File: src/rtl/vga_sync_gen.sv
// VGA timing generator: horizontal/vertical pixel counters advanced by a
// pixel-rate enable, with registered sync and visible-area decodes plus
// end-of-line / end-of-frame strobes.
module vga_sync_gen #(
    parameter int   H_ACTIVE = 640,
    parameter int   H_FP     = 16,
    parameter int   H_SYNC   = 96,
    parameter int   H_BP     = 48,
    parameter int   V_ACTIVE = 480,
    parameter int   V_FP     = 10,
    parameter int   V_SYNC   = 2,
    parameter int   V_BP     = 33,
    parameter logic SYNC_POL = 1'b0
) (
    input  logic       clk,
    input  logic       reset,
    input  logic       pixel_tick,
    output logic       hsync,
    output logic       vsync,
    output logic       video_on,
    output logic [9:0] pixel_x,
    output logic [9:0] pixel_y,
    output logic       line_end,
    output logic       frame_end
);

    localparam int H_TOTAL = H_ACTIVE + H_FP + H_SYNC + H_BP;
    localparam int V_TOTAL = V_ACTIVE + V_FP + V_SYNC + V_BP;
    localparam int HW      = $clog2(H_TOTAL);
    localparam int VW      = $clog2(V_TOTAL);

    localparam logic [HW-1:0] H_LAST = HW'(H_TOTAL - 1);
    localparam logic [VW-1:0] V_LAST = VW'(V_TOTAL - 1);

    // Decode bounds carry one extra bit so a window ending exactly at the
    // total (zero back porch) still fits.
    localparam logic [HW:0] H_VIS    = (HW+1)'(H_ACTIVE);
    localparam logic [HW:0] HS_START = (HW+1)'(H_ACTIVE + H_FP);
    localparam logic [HW:0] HS_END   = (HW+1)'(H_ACTIVE + H_FP + H_SYNC);
    localparam logic [VW:0] V_VIS    = (VW+1)'(V_ACTIVE);
    localparam logic [VW:0] VS_START = (VW+1)'(V_ACTIVE + V_FP);
    localparam logic [VW:0] VS_END   = (VW+1)'(V_ACTIVE + V_FP + V_SYNC);

    if (H_TOTAL > 1024) begin : g_h_total_check
        $error("vga_sync_gen: H_TOTAL exceeds 1024");
    end
    if (V_TOTAL > 1024) begin : g_v_total_check
        $error("vga_sync_gen: V_TOTAL exceeds 1024");
    end

    logic [HW-1:0] h_cnt, h_nxt;
    logic [VW-1:0] v_cnt, v_nxt;
    logic          h_last, v_last;
    logic          hs_nxt, vs_nxt, vid_nxt;

    assign h_last = (h_cnt == H_LAST);
    assign v_last = (v_cnt == V_LAST);

    // Next counter values and the decodes of that next position, so the
    // registered outputs line up with the counters on the same edge.
    always_comb begin
        h_nxt = h_cnt;
        v_nxt = v_cnt;
        if (pixel_tick) begin
            h_nxt = h_last ? '0 : h_cnt + 1'b1;
            if (h_last) begin
                v_nxt = v_last ? '0 : v_cnt + 1'b1;
            end
        end
        hs_nxt  = ({1'b0, h_nxt} >= HS_START) && ({1'b0, h_nxt} < HS_END);
        vs_nxt  = ({1'b0, v_nxt} >= VS_START) && ({1'b0, v_nxt} < VS_END);
        vid_nxt = ({1'b0, h_nxt} < H_VIS) && ({1'b0, v_nxt} < V_VIS);
    end

    // Counter and decoded-output registers with synchronous active-low reset.
    always_ff @(posedge clk) begin
        if (!reset) begin
            h_cnt    <= '0;
            v_cnt    <= '0;
            hsync    <= ~SYNC_POL;
            vsync    <= ~SYNC_POL;
            video_on <= 1'b1;
        end else begin
            h_cnt    <= h_nxt;
            v_cnt    <= v_nxt;
            hsync    <= hs_nxt ? SYNC_POL : ~SYNC_POL;
            vsync    <= vs_nxt ? SYNC_POL : ~SYNC_POL;
            video_on <= vid_nxt;
        end
    end

    assign pixel_x   = 10'(h_cnt);
    assign pixel_y   = 10'(v_cnt);
    // Strobes are gated by reset so a held tick during reset never pulses.
    assign line_end  = reset & pixel_tick & h_last;
    assign frame_end = line_end & v_last;

endmodule

File: config.mk
export PLATFORM = asap7
export DESIGN_NAME = vga_sync_gen
export DESIGN_NICKNAME = d
export VERILOG_FILES = /design/src/rtl/vga_sync_gen.sv
export SDC_FILE = /design/constraint.sdc
export NUM_CORES = 1
export LEC_CHECK = 0
export BUFFER_PORTS_ARGS = -buffer_cell BUFx2_ASAP7_75t_R
export CAP_MARGIN = 30
export CORE_ASPECT_RATIO = 1.5
export CORE_MARGIN = 0.5
export CORE_UTILIZATION = 23
export CORNER = TC
export CTS_CLUSTER_DIAMETER = 20
export DETAILED_ROUTE_END_ITERATION = 16
export GPL_ROUTABILITY_DRIVEN = 0
export HOLD_SLACK_MARGIN = 3.0
export PLACE_DENSITY = 0.49
export SLEW_MARGIN = 20
export SYNTH_ARGS = -nofsm -noshare
export SYNTH_HDL_FRONTEND = slang
export SYNTH_SLANG_ARGS = --single-unit
export TNS_END_PERCENT = 5
File: constraint.sdc
# times in ps, capacitances in fF
create_clock -name clk -period 300 [get_ports clk]
set_input_delay 30 -clock clk [delete_from_list [all_inputs] [get_ports clk]]
set_output_delay 30 -clock clk [all_outputs]
set_load 1 [all_outputs]
==> results of run 1 <==
-- metrics by stage --
step | hold WS, ps | setup slack, ps
after floorplan | 52.2 | -30.0
after global placement | 74.4 | 4.72
after CTS | 12.8 | -21.2
after global routing | 12.2 | -31.5
after detailed placement | 74.6 | 1.62
final | 13.5 | -19.9
-- area by class of cell --
cell class,instances,area (um2)
Sequential cell,23,6.71
Tap cell,78,2.27
Timing Repair Buffer,61,5.13
Multi-Input combinational cell,86,9.05
Fill cell,410,48.6
Clock buffer,4,0.292
Inverter,28,1.33
-- cells in the final DEF (no fill, tap or decap) --
cell type,n
AND4x1,2
AND3x1,10
AO221x1,1
OR5x1,5
BUFx3,31
INVx2,1
DFFHQNx1,23
XNOR2x2,6
OR3x1,9
XNOR2x1,1
AOI21x1,1
BUFx2,30
BUFx6f,2
AND2x2,6
NOR2x2,1
OA211x2,1
OAI21x1,5
AO31x2,1
BUFx4f,2
AND2x4,2
OR2x2,5
OR4x1,7
NOR2x1,3
INVx1,24
AO21x1,8
INVx3,3
NAND3x1,2
NAND2x1,10
-- tightest hold or removal path: stages --
cell,delay [ps]
BUFx2,17
AO21x1,20
AND3x1,16
-- flip-flops by register name (all words and copies together) (netlist names) --
signal    flops
pixel_x      10
vsync         1
video_on      1
pixel_y      10
hsync         1
-- logic make-up after synthesis --
family	after synthesis	synth area share [%]
and+or+nand+nor	62	34.1
buffers and inverters	32	9.10
DFF	23	39.1
AOI/OAI and AO/OA	17	11.1
xor gates and xnor gates	7	6.63
-- per-layer routing --
metal / vias up / GRT usage, %
M1: 585 / -
M2: 755 / 10.3
M3: 61 / 11.5
M4: 16 / 1.58
M5: 0 / 1.95
M6: 0 / 0
M7: - / 0
-- power by group --
group	total, mW	internal [mW]	switching, mW
logic	0.00789	0.00375	0.00412
registers	0.0912	0.0909	0.000368
clock network	0.0413	0.0137	0.0277
total	0.140	0.108	0.0322
-- what timing repair did --
action,4_1_cts,5_1_grt
endpoints found under the setup margin,3,6
setup buffers,7,2
gates resized for setup,8,6
pin swaps,4,5
-- how the worst max path moves through the flow --
stage / startpoint / to / slack, ps / depth (start not counted)
after floorplan: pixel_x[6]$_SDFF_PN0_ / vsync$_SDFF_PN1_ / -30 / 7
after global placement: pixel_y[3]$_SDFF_PN0_ / vsync$_SDFF_PN1_ / 5 / 6
after detailed placement: pixel_x[5]$_SDFF_PN0_ / vsync$_SDFF_PN1_ / 2 / 6
after CTS: pixel_y[1]$_SDFF_PN0_ / frame_end / -21 / 8
after global routing: pixel_y[4]$_SDFF_PN0_ / frame_end / -31 / 8
final: pixel_y[4]$_SDFF_PN0_ / frame_end / -20 / 8
==> summary.md, run 1 <==
| Metric | Value |
|---|---|
| Outcome | finished with violations |
| Failing checks | setup timing |
| Min-delay src | pixel_tick |
| M4 WL post-DR | 24 um |
| Ant. Diodes | 0 |
| Final Setup Violations | 2 |
| Vias in the first global route | 1415 |
| Pleak | 27.6 nW |
| TritonCTS Sinks | 23 |
| Avg Inst Size Synth | approximately 0.12 um2 |
| Pwr per Cell Area | between 5000 and 6000 mW/mm2 |
| Skew final | 4.04 ps |
| Cell variety after synth | 23 |
| CTS tree | done |
| Critical path class | register to output port |
| Port Buf Inserts | 27 |
| 1st-iter DRT viols | 17 |
| Reg-to-reg slack, setup | -8 ps |
| Hold Path Class | input pin to register |
| Worst R2R Start | pixel_y[4]$_SDFF_PN0_ |
| Peak VDD IR | 1540 uV |
| Final period util | 107% |
| Worst path cell trace | BUFx3, INVx3, OR4x1, OR4x1, BUFx3, INVx2, AND2x4, BUFx6f |
| M3 wire len | around 190 um |
| Highest metal used | M5 |
| Unrepaired setup endpoints after global routing | yes |
| Most common library cells after synthesis | 27 x INVx1, 23 x DFFHQNx1, 10 x AND3x1, 10 x NAND2x1, 9 x OR3x1 |
| Worst setup margin | -19.9 ps |
| Buf+Inv Stages, Crit Path | 5 |
| Synth warn | 1 |
| H-Tree Depth | 1 |
| Clk root buf | BUFx2 |
| Final ANT Viol Nets | 0 |
| Die ar. | a little over 90 um2 |
| FFs w/ async S/R, synth | 0% |
| Dominant cell by count in the synthesized netlist | INVx1 |
| Endpoint, Worst Hold | pixel_x[1]$_SDFF_PN0_ |
| Worst-margin pin slew | 73.3 ps |
| Worst skew pair latency | between 40 and 50 ps |
| Hold Path Depth | 3 |
| GRT Total Usage | 5.24% |
| GR Overflow Total | 0 |
| Die H | between 10 and 15 um |
| Fin nets | between 200 and 250 |
| Vias per inst | about 5.1 |
| Final Power | 0.140 mW |
| Drt first pass iters | 2 |
| Number of I/O pins | 28 |
| Worst endpoint data arrival time | 290 ps |
| FF+latch count, synth | 23 |
| Primary FF master, synth | DFFHQNx1 |
| Initial Util | between 20% and 30% |
| Worst-path maximum fanout | 3 |
| Crit-path slowest cell | DFFHQNx1 |
| Area Growth Syn to Fin | 44.6% |
| Final wirelength | ~370 um |
| Largest net degree at the start of global routing | 19 |
| Startpoint class of the critical path | register |
| CTS Hold Bufs | 0 |
| Syn_nets | 144 |
| Via Count | 1417 |
| CP peak stage delay | 62 ps |
| Clk buf depth | 2 |
| Slew HR | 77.1% |
| Clock slew at reported path FFs | 39 ps |
| First-pass GRT wire length | 615 um |
| Final Hold Vio Count | 0 |
| DRC Markers | 0 |
| Final Max Slew Viols | 0 |
| DP HPWL | 293 um |
| Num rows | 39 |
| Cell area after synthesis | 17.1 um2 |
| Core area | 73.4 um2 |
| FF-to-FF path depth | 7 |
| Post-Layout Cell Count | 280 |
| Synthesized instance count | ~140 |
| Die W | roughly 8.0 um |
| Leading area contributor after synthesis | DFFHQNx1 |
| Reg2Reg Capture Point | vsync$_SDFF_PN1_ |
| Fmax | 3130 MHz |
| Final core occ | 33.8% |
| Fraction of layout instances using a drive strength above 1 | 45.0% |
| Routed length per instance | between 1 and 1.5 um |
| Crit path max-delay family | simple AND/OR/NAND/NOR gates |
| Fin crit period | 320 ps |
| M2 WL | 143 um |
| DP Area | 23.3 um2 |
| Register area share after synthesis | 39.1% |
| Synth top area cells | DFFHQNx1 39%, INVx1 6.9%, XNOR2x2 5.6% |
| Placed Cells | 267 |
| Crit. End Element | output port |
| CTS Buf Count | 3 |
| Maxcap violations | 0 |
| Area fraction of the dominant cell type after synthesis | 39.1% |
| Setup TNS | -27.9 ps |
| CP required | 270 ps |
| Final instance area | 24.8 um2 |
No activity file was read; power rests on OpenSTA's default activity.
==> run 2, diff against run 1 <==
--- a/config.mk
+++ b/config.mk
@@ -9,13 +9,13 @@
 export CAP_MARGIN = 30
 export CORE_ASPECT_RATIO = 1.5
 export CORE_MARGIN = 0.5
-export CORE_UTILIZATION = 23
+export CORE_UTILIZATION = 29
 export CORNER = TC
 export CTS_CLUSTER_DIAMETER = 20
 export DETAILED_ROUTE_END_ITERATION = 16
 export GPL_ROUTABILITY_DRIVEN = 0
 export HOLD_SLACK_MARGIN = 3.0
-export PLACE_DENSITY = 0.49
+export PLACE_DENSITY = 0.57
 export SLEW_MARGIN = 20
 export SYNTH_ARGS = -nofsm -noshare
 export SYNTH_HDL_FRONTEND = slang
==> run 2 against run 1 <==
  * The run still ends with setup timing unresolved
  * Routed wire length decreased by 10%
  * Non-clock buffer count fell by 3
  * Count of clock-buffer cells in the layout unchanged
  * Worst hold slack improved by 1.4 ps
  * Worst setup slack improved by 17 ps
  * Via count is 1.4% lower
  * Power grew 7.4%
  * Die area decreased by 19%
  * Cell area decreased by 2.1%
  * Core utilization up 8.8 points
  * Combinational power shrank 1%
==> summary.md, run 2 (same netlist as run 1, synthesis figures left out) <==
| Metric | Value |
|---|---|
| Outcome | finished with violations |
| Failing checks | setup timing |
| CTS Buf Count | 3 |
| Vias in the first global route | ~1400 |
| Endpoint, Worst Hold | pixel_x[5]$_SDFF_PN0_ |
| Fin crit period | 303 ps |
| Drt first pass iters | 2 |
| Pwr per Cell Area | 6220 mW/mm2 |
| Critical path class | register to register |
| Initial Util | 30.1% |
| Reg-to-reg slack, setup | -3 ps |
| Final Max Slew Viols | 0 |
| Routed length per instance | 1.25 um |
| Fraction of layout instances using a drive strength above 1 | 43.2% |
| Via Count | between 1000 and 1500 |
| Largest net degree at the start of global routing | 19 |
| GR Overflow Total | 0 |
| Worst skew pair latency | 49 ps |
| Reg2Reg Capture Point | pixel_y[7]$_SDFF_PN0_ |
| Core area | about 57 um2 |
| Post-Layout Cell Count | 267 |
| M3 wire len | 178 um |
| CP required | 343 ps |
| Placed Cells | 258 |
| Clk buf depth | 2 |
| Final period util | 101% |
| Port Buf Inserts | 27 |
| Final Power | 0.151 mW |
| Fmax | 3300 MHz |
| Hold WS | ~15 ps |
| Unrepaired setup endpoints after global routing | yes |
| Vias per inst | 5.23 |
| Final ANT Viol Nets | 0 |
| FF-to-FF path depth | 8 |
| Min-delay src | reset |
| Final Hold Vio Count | 0 |
| H-Tree Depth | 1 |
| Ant. Diodes | 0 |
| Hold Path Class | input pin to register |
| Worst-margin pin slew | 69.2 ps |
| Die W | 7.28 um |
| First-pass GRT wire length | approximately 560 um |
| Pleak | about 27 nW |
| GRT Total Usage | 5.78% |
| Setup WS pre-CTS | -1.40 ps |
| 1st-iter DRT viols | 22 |
| CTS tree | done |
| Num rows | 34 |
| Die H | 10.4 um |
| Slew HR | about four fifths |
| Worst endpoint data arrival time | 346 ps |
| M4 WL post-DR | ~24 um |
| Final wirelength | around 330 um |
| CTS Hold Bufs | 0 |
| Skew final | 6.35 ps |
| Area Growth Syn to Fin | 41.5% |
| Worst-path maximum fanout | 3 |
| Clk root buf | BUFx2 |
| Die ar. | 75.8 um2 |
| Crit. End Element | register |
| Worst R2R Start | pixel_x[7]$_SDFF_PN0_ |
| M2 WL | between 100 and 150 um |
| Final Setup Violations | 3 |
| Worst setup margin | -2.87 ps |
| Hold Path Depth | 2 |
| TritonCTS Sinks | 23 |
| Clock slew at reported path FFs | 42 ps |
| Final core occ | 42.6% |
| Maxcap violations | 0 |
| Fin nets | 203 |
| Startpoint class of the critical path | register |
| Commonest cells after routing, fill and taps aside | 30 x BUFx3, 29 x BUFx2, 26 x INVx1 |
| Peak VDD IR | 1950 uV |
| Number of I/O pins | 28 |
| Most common cell after layout, fill and taps aside | BUFx3 |
| DRC Markers | 0 |
| DP HPWL | between 200 and 300 um |
## run 2: critical path: stages, from the launching register on
cell and delay (ps):
DFFHQNx1 69, INVx3 10, OR5x1 51, BUFx3 23, OR4x1 41, BUFx3 24, OR3x1 30, XNOR2x2 30
AND2x2 19
## run 2: repair_timing
action / CTS / global route
resized for setup: 8 / 1
endpoints found under the setup margin: 3 / 4
pin swaps: 8 / 2
cloned: 0 / 0
setup buffers: 6 / 0
## run 2: worst max path at each step
stage	startpoint	depth (start not counted)	slack, ps	to
floorplan	pixel_x[6]$_SDFF_PN0_	7	-30	vsync$_SDFF_PN1_
global placement	pixel_x[5]$_SDFF_PN0_	6	2	vsync$_SDFF_PN1_
detailed placement	pixel_x[6]$_SDFF_PN0_	6	-1	vsync$_SDFF_PN1_
CTS	pixel_x[7]$_SDFF_PN0_	7	-5	vsync$_SDFF_PN1_
global route	pixel_x[7]$_SDFF_PN0_	8	-10	pixel_y[7]$_SDFF_PN0_
finish	pixel_x[7]$_SDFF_PN0_	8	-3	pixel_y[7]$_SDFF_PN0_
## run 2: layout make-up
cell class              instances  area (um2)
fillers                       310        32.7
multi-input cells              86        9.05
flip-flops and latches         23        6.71
repair buffers                 58        4.81
well taps                      68        1.98
inverters                      28        1.28
clock buffers                   4       0.423
## run 2: per-layer routing
| metal | global-route usage [%] | vias to the layer above | part of all wire (%) |
|---|---|---|---|
| M7 | 0 | - | 0 |
| M6 | 0 | 0 | 0 |
| M5 | 1.86 | 0 | 1.8 |
| M4 | 1.15 | 11 | 7.2 |
| M3 | 13.1 | 68 | 53 |
| M2 | 11.7 | 739 | 37 |
| M1 | - | 579 | - |
## run 2: power by group
part / switching, mW / internal, mW
registers: 0.000369 / 0.0909
logic: 0.00401 / 0.00375
clock network: 0.0276 / 0.0243
total: 0.0319 / 0.119
## run 2: metrics by stage
stage                     instance area (um2)  TNS (ps)
after floorplan                          17.1     -35.5
after global placement                   23.1         0
after detailed placement                 23.1     -1.40
after CTS                                24.2     -10.5
after global routing                     24.3     -30.0
final                                    24.3     -5.81
==> run 3, diff against run 2 <==
--- a/config.mk
+++ b/config.mk
@@ -5,17 +5,18 @@
 export SDC_FILE = /design/constraint.sdc
 export NUM_CORES = 1
 export LEC_CHECK = 0
+export ABC_AREA = 0
 export BUFFER_PORTS_ARGS = -buffer_cell BUFx2_ASAP7_75t_R
 export CAP_MARGIN = 30
 export CORE_ASPECT_RATIO = 1.5
 export CORE_MARGIN = 0.5
-export CORE_UTILIZATION = 29
+export CORE_UTILIZATION = 40
 export CORNER = TC
 export CTS_CLUSTER_DIAMETER = 20
 export DETAILED_ROUTE_END_ITERATION = 16
 export GPL_ROUTABILITY_DRIVEN = 0
-export HOLD_SLACK_MARGIN = 3.0
-export PLACE_DENSITY = 0.57
+export HOLD_SLACK_MARGIN = 5.0
+export PLACE_DENSITY = 0.71
 export SLEW_MARGIN = 20
 export SYNTH_ARGS = -nofsm -noshare
 export SYNTH_HDL_FRONTEND = slang
==> run 3 against run 2 <==
  * The flow still finishes with violations (setup timing)
  * Sequential power about the same
  * Worst hold slack improved by 1.0 ps
  * Worst setup slack got worse by 2.2 ps
  * Non-clock buffer count increased by 1
  * Core utilization increased by 15 points
  * Sequential cell count unchanged
  * Critical path depth decreased by 1
  * Clock skew decreased by 2.4 ps
  * Fmax decreased by 0.73%
  * Combinational power increased by 2%
  * Cell area decreased by 1.4%
==> summary.md, run 3 (same netlist as run 1, synthesis figures left out) <==
| Metric | Value |
|---|---|
| Fin crit period | 305 ps |
| Fin nets | a little over 200 |
| DRC Markers | 0 |
| GR Overflow Total | 0 |
| Worst endpoint data arrival time | 275 ps |
| Ant. Diodes | 0 |
| Area Growth Syn to Fin | 39.5% |
| Peak VDD IR | 2790 uV |
| Reg-to-reg slack, setup | -4 ps |
| Fraction of layout instances using a drive strength above 1 | 44.0% |
| Die ar. | around 57 um2 |
| Critical path class | register to output port |
| Drt first pass iters | 2 |
| Clock slew at reported path FFs | around 39 ps |
| Pwr per Cell Area | 5850 mW/mm2 |
| Initial Util | slightly above 40% |
| Vias per inst | 5.42 |
| CP required | 270 ps |
| Outcome | finished with violations |
| Crit. End Element | output port |
| Crit. Startpoint | pixel_x[7]$_SDFF_PN0_ |
| Commonest cells after routing, fill and taps aside | 30 x BUFx2, 30 x BUFx3, 25 x INVx1 |
| Unrepaired setup endpoints after global routing | yes |
| GRT Total Usage | 8.11% |
| Die W | about 6.3 um |
| Fmax | about 3300 MHz |
| Worst setup margin | -5.10 ps |
| Worst R2R Start | pixel_y[4]$_SDFF_PN0_ |
| Skew final | 3.96 ps |
| Cell mode on critical path | AND2x4 |
| Worst skew pair latency | 49 ps |
| Failing checks | setup timing |
| Final Power | 0.140 mW |
| Port Buf Inserts | 27 |
| Final ANT Viol Nets | 0 |
| Final period util | 102% |
| DP Area | 22.6 um2 |
| Vias in the first global route | 1421 |
| Clk root buf | BUFx2 |
| FF-to-FF path depth | 7 |
| Largest net degree at the start of global routing | 19 |
| Number of I/O pins | 28 |
| TritonCTS Sinks | 23 |
| Startpoint class of the critical path | register |
| Worst-margin pin slew | approximately 71 ps |
| Highest metal used | M5 |
| CTS tree | done |
| CP peak stage delay | 68 ps |
| CTS Buf Count | 3 |
| Via Count | about 1400 |
| Die H | 9.02 um |
| Worst path cell trace | INVx3, OR5x1, BUFx3, NOR2x2, AND2x4, AND2x4, BUFx6f |
| CTS Hold Bufs | 0 |
| Final instance area | 23.9 um2 |
| Final wirelength | around 360 um |
| M4 WL post-DR | 17 um |
| Hold Path Class | input pin to register |
| Crit-path slowest cell | DFFHQNx1 |
| Maxcap violations | 0 |
| Reg2Reg Capture Point | vsync$_SDFF_PN1_ |
| Routed length per instance | around 1.4 um |
| Final Setup Violations | 2 |
| Num rows | 29 |
| DP HPWL | 288 um |
| Clk buf depth | 2 |
| Worst-path maximum fanout | 3 |
| Pleak | 26.9 nW |
| 1st-iter DRT viols | 11 |
| Final Max Slew Viols | 0 |
| Slew HR | 77.8% |
| Final Hold Vio Count | 0 |
| Core area | 41.4 um2 |
| CP Capture Point | frame_end |
| First-pass GRT wire length | about 590 um |
| M2 WL | 119 um |
| H-Tree Depth | 1 |
| M3 wire len | 203 um |
==> run 3: worst min-delay path by stage <==
stage               start  slack [ps]  cells past startpoint                    end
6_report       pixel_tick          16                      3  pixel_x[1]$_SDFF_PN0_
5_1_grt        pixel_tick          13                      3  pixel_x[1]$_SDFF_PN0_
4_1_cts        pixel_tick          14                      3  pixel_x[1]$_SDFF_PN0_
3_5_place_dp   pixel_tick          76                      3  pixel_x[1]$_SDFF_PN0_
3_3_place_gp   pixel_tick          73                      3  pixel_x[1]$_SDFF_PN0_
2_1_floorplan  pixel_tick          52                      2  pixel_x[1]$_SDFF_PN0_
==> run 3: cell type report <==
| type | count | area, um2 |
|---|---|---|
| Inverter | 28 | 1.28 |
| Multi-Input combinational cell | 86 | 9.05 |
| Tap cell | 58 | 1.69 |
| Sequential cell | 23 | 6.71 |
| Clock buffer | 4 | 0.292 |
| Timing Repair Buffer | 59 | 4.90 |
| Fill cell | 221 | 17.5 |
==> run 3: report_power, final <==
part	leakage, nW	total (mW)	internal, mW	switching [mW]
clock network	0.273	0.0408	0.0137	0.0272
registers	5.02	0.0913	0.0909	0.000422
logic	21.6	0.00790	0.00375	0.00412
==> run 3: per-layer routing <==
layer  vias to the layer above  global-route usage (%)
M7                           -                       0
M6                           0                       0
M5                           0                    3.80
M4                          17                    1.23
M3                          66                    19.4
M2                         735                    14.4
M1                         581                       -
==> run 3: per-stage QoR <==
step | setup WS (ps) | TNS, ps | cells | hold slack, ps | utilization (%)
floorplan | -30.0 | -35.5 | 141 | 52.2 | -
CTS | -5.82 | -11.3 | 257 | 14.4 | 57.5
finish | -5.10 | -9.30 | 258 | 16.0 | 57.7
global route | -12.4 | -24.0 | 258 | 13.3 | 57.7
global placement | 2.30 | 0 | 246 | 72.7 | 54.5
detailed placement | -4.19 | -4.19 | 246 | 75.5 | 54.5
==> run 3: what timing repair did <==
action,4_1_cts,5_1_grt
setup buffers,8,1
resized for setup,8,1
endpoints found under the setup margin,3,4
pin swaps,6,2
==> run 3: critical path, delay by kind of cell (launching register included) <==
kind / cells / cell delay (ps)
flops: 1 / 68
simple gates: 4 / 107
buf+inv: 3 / 51
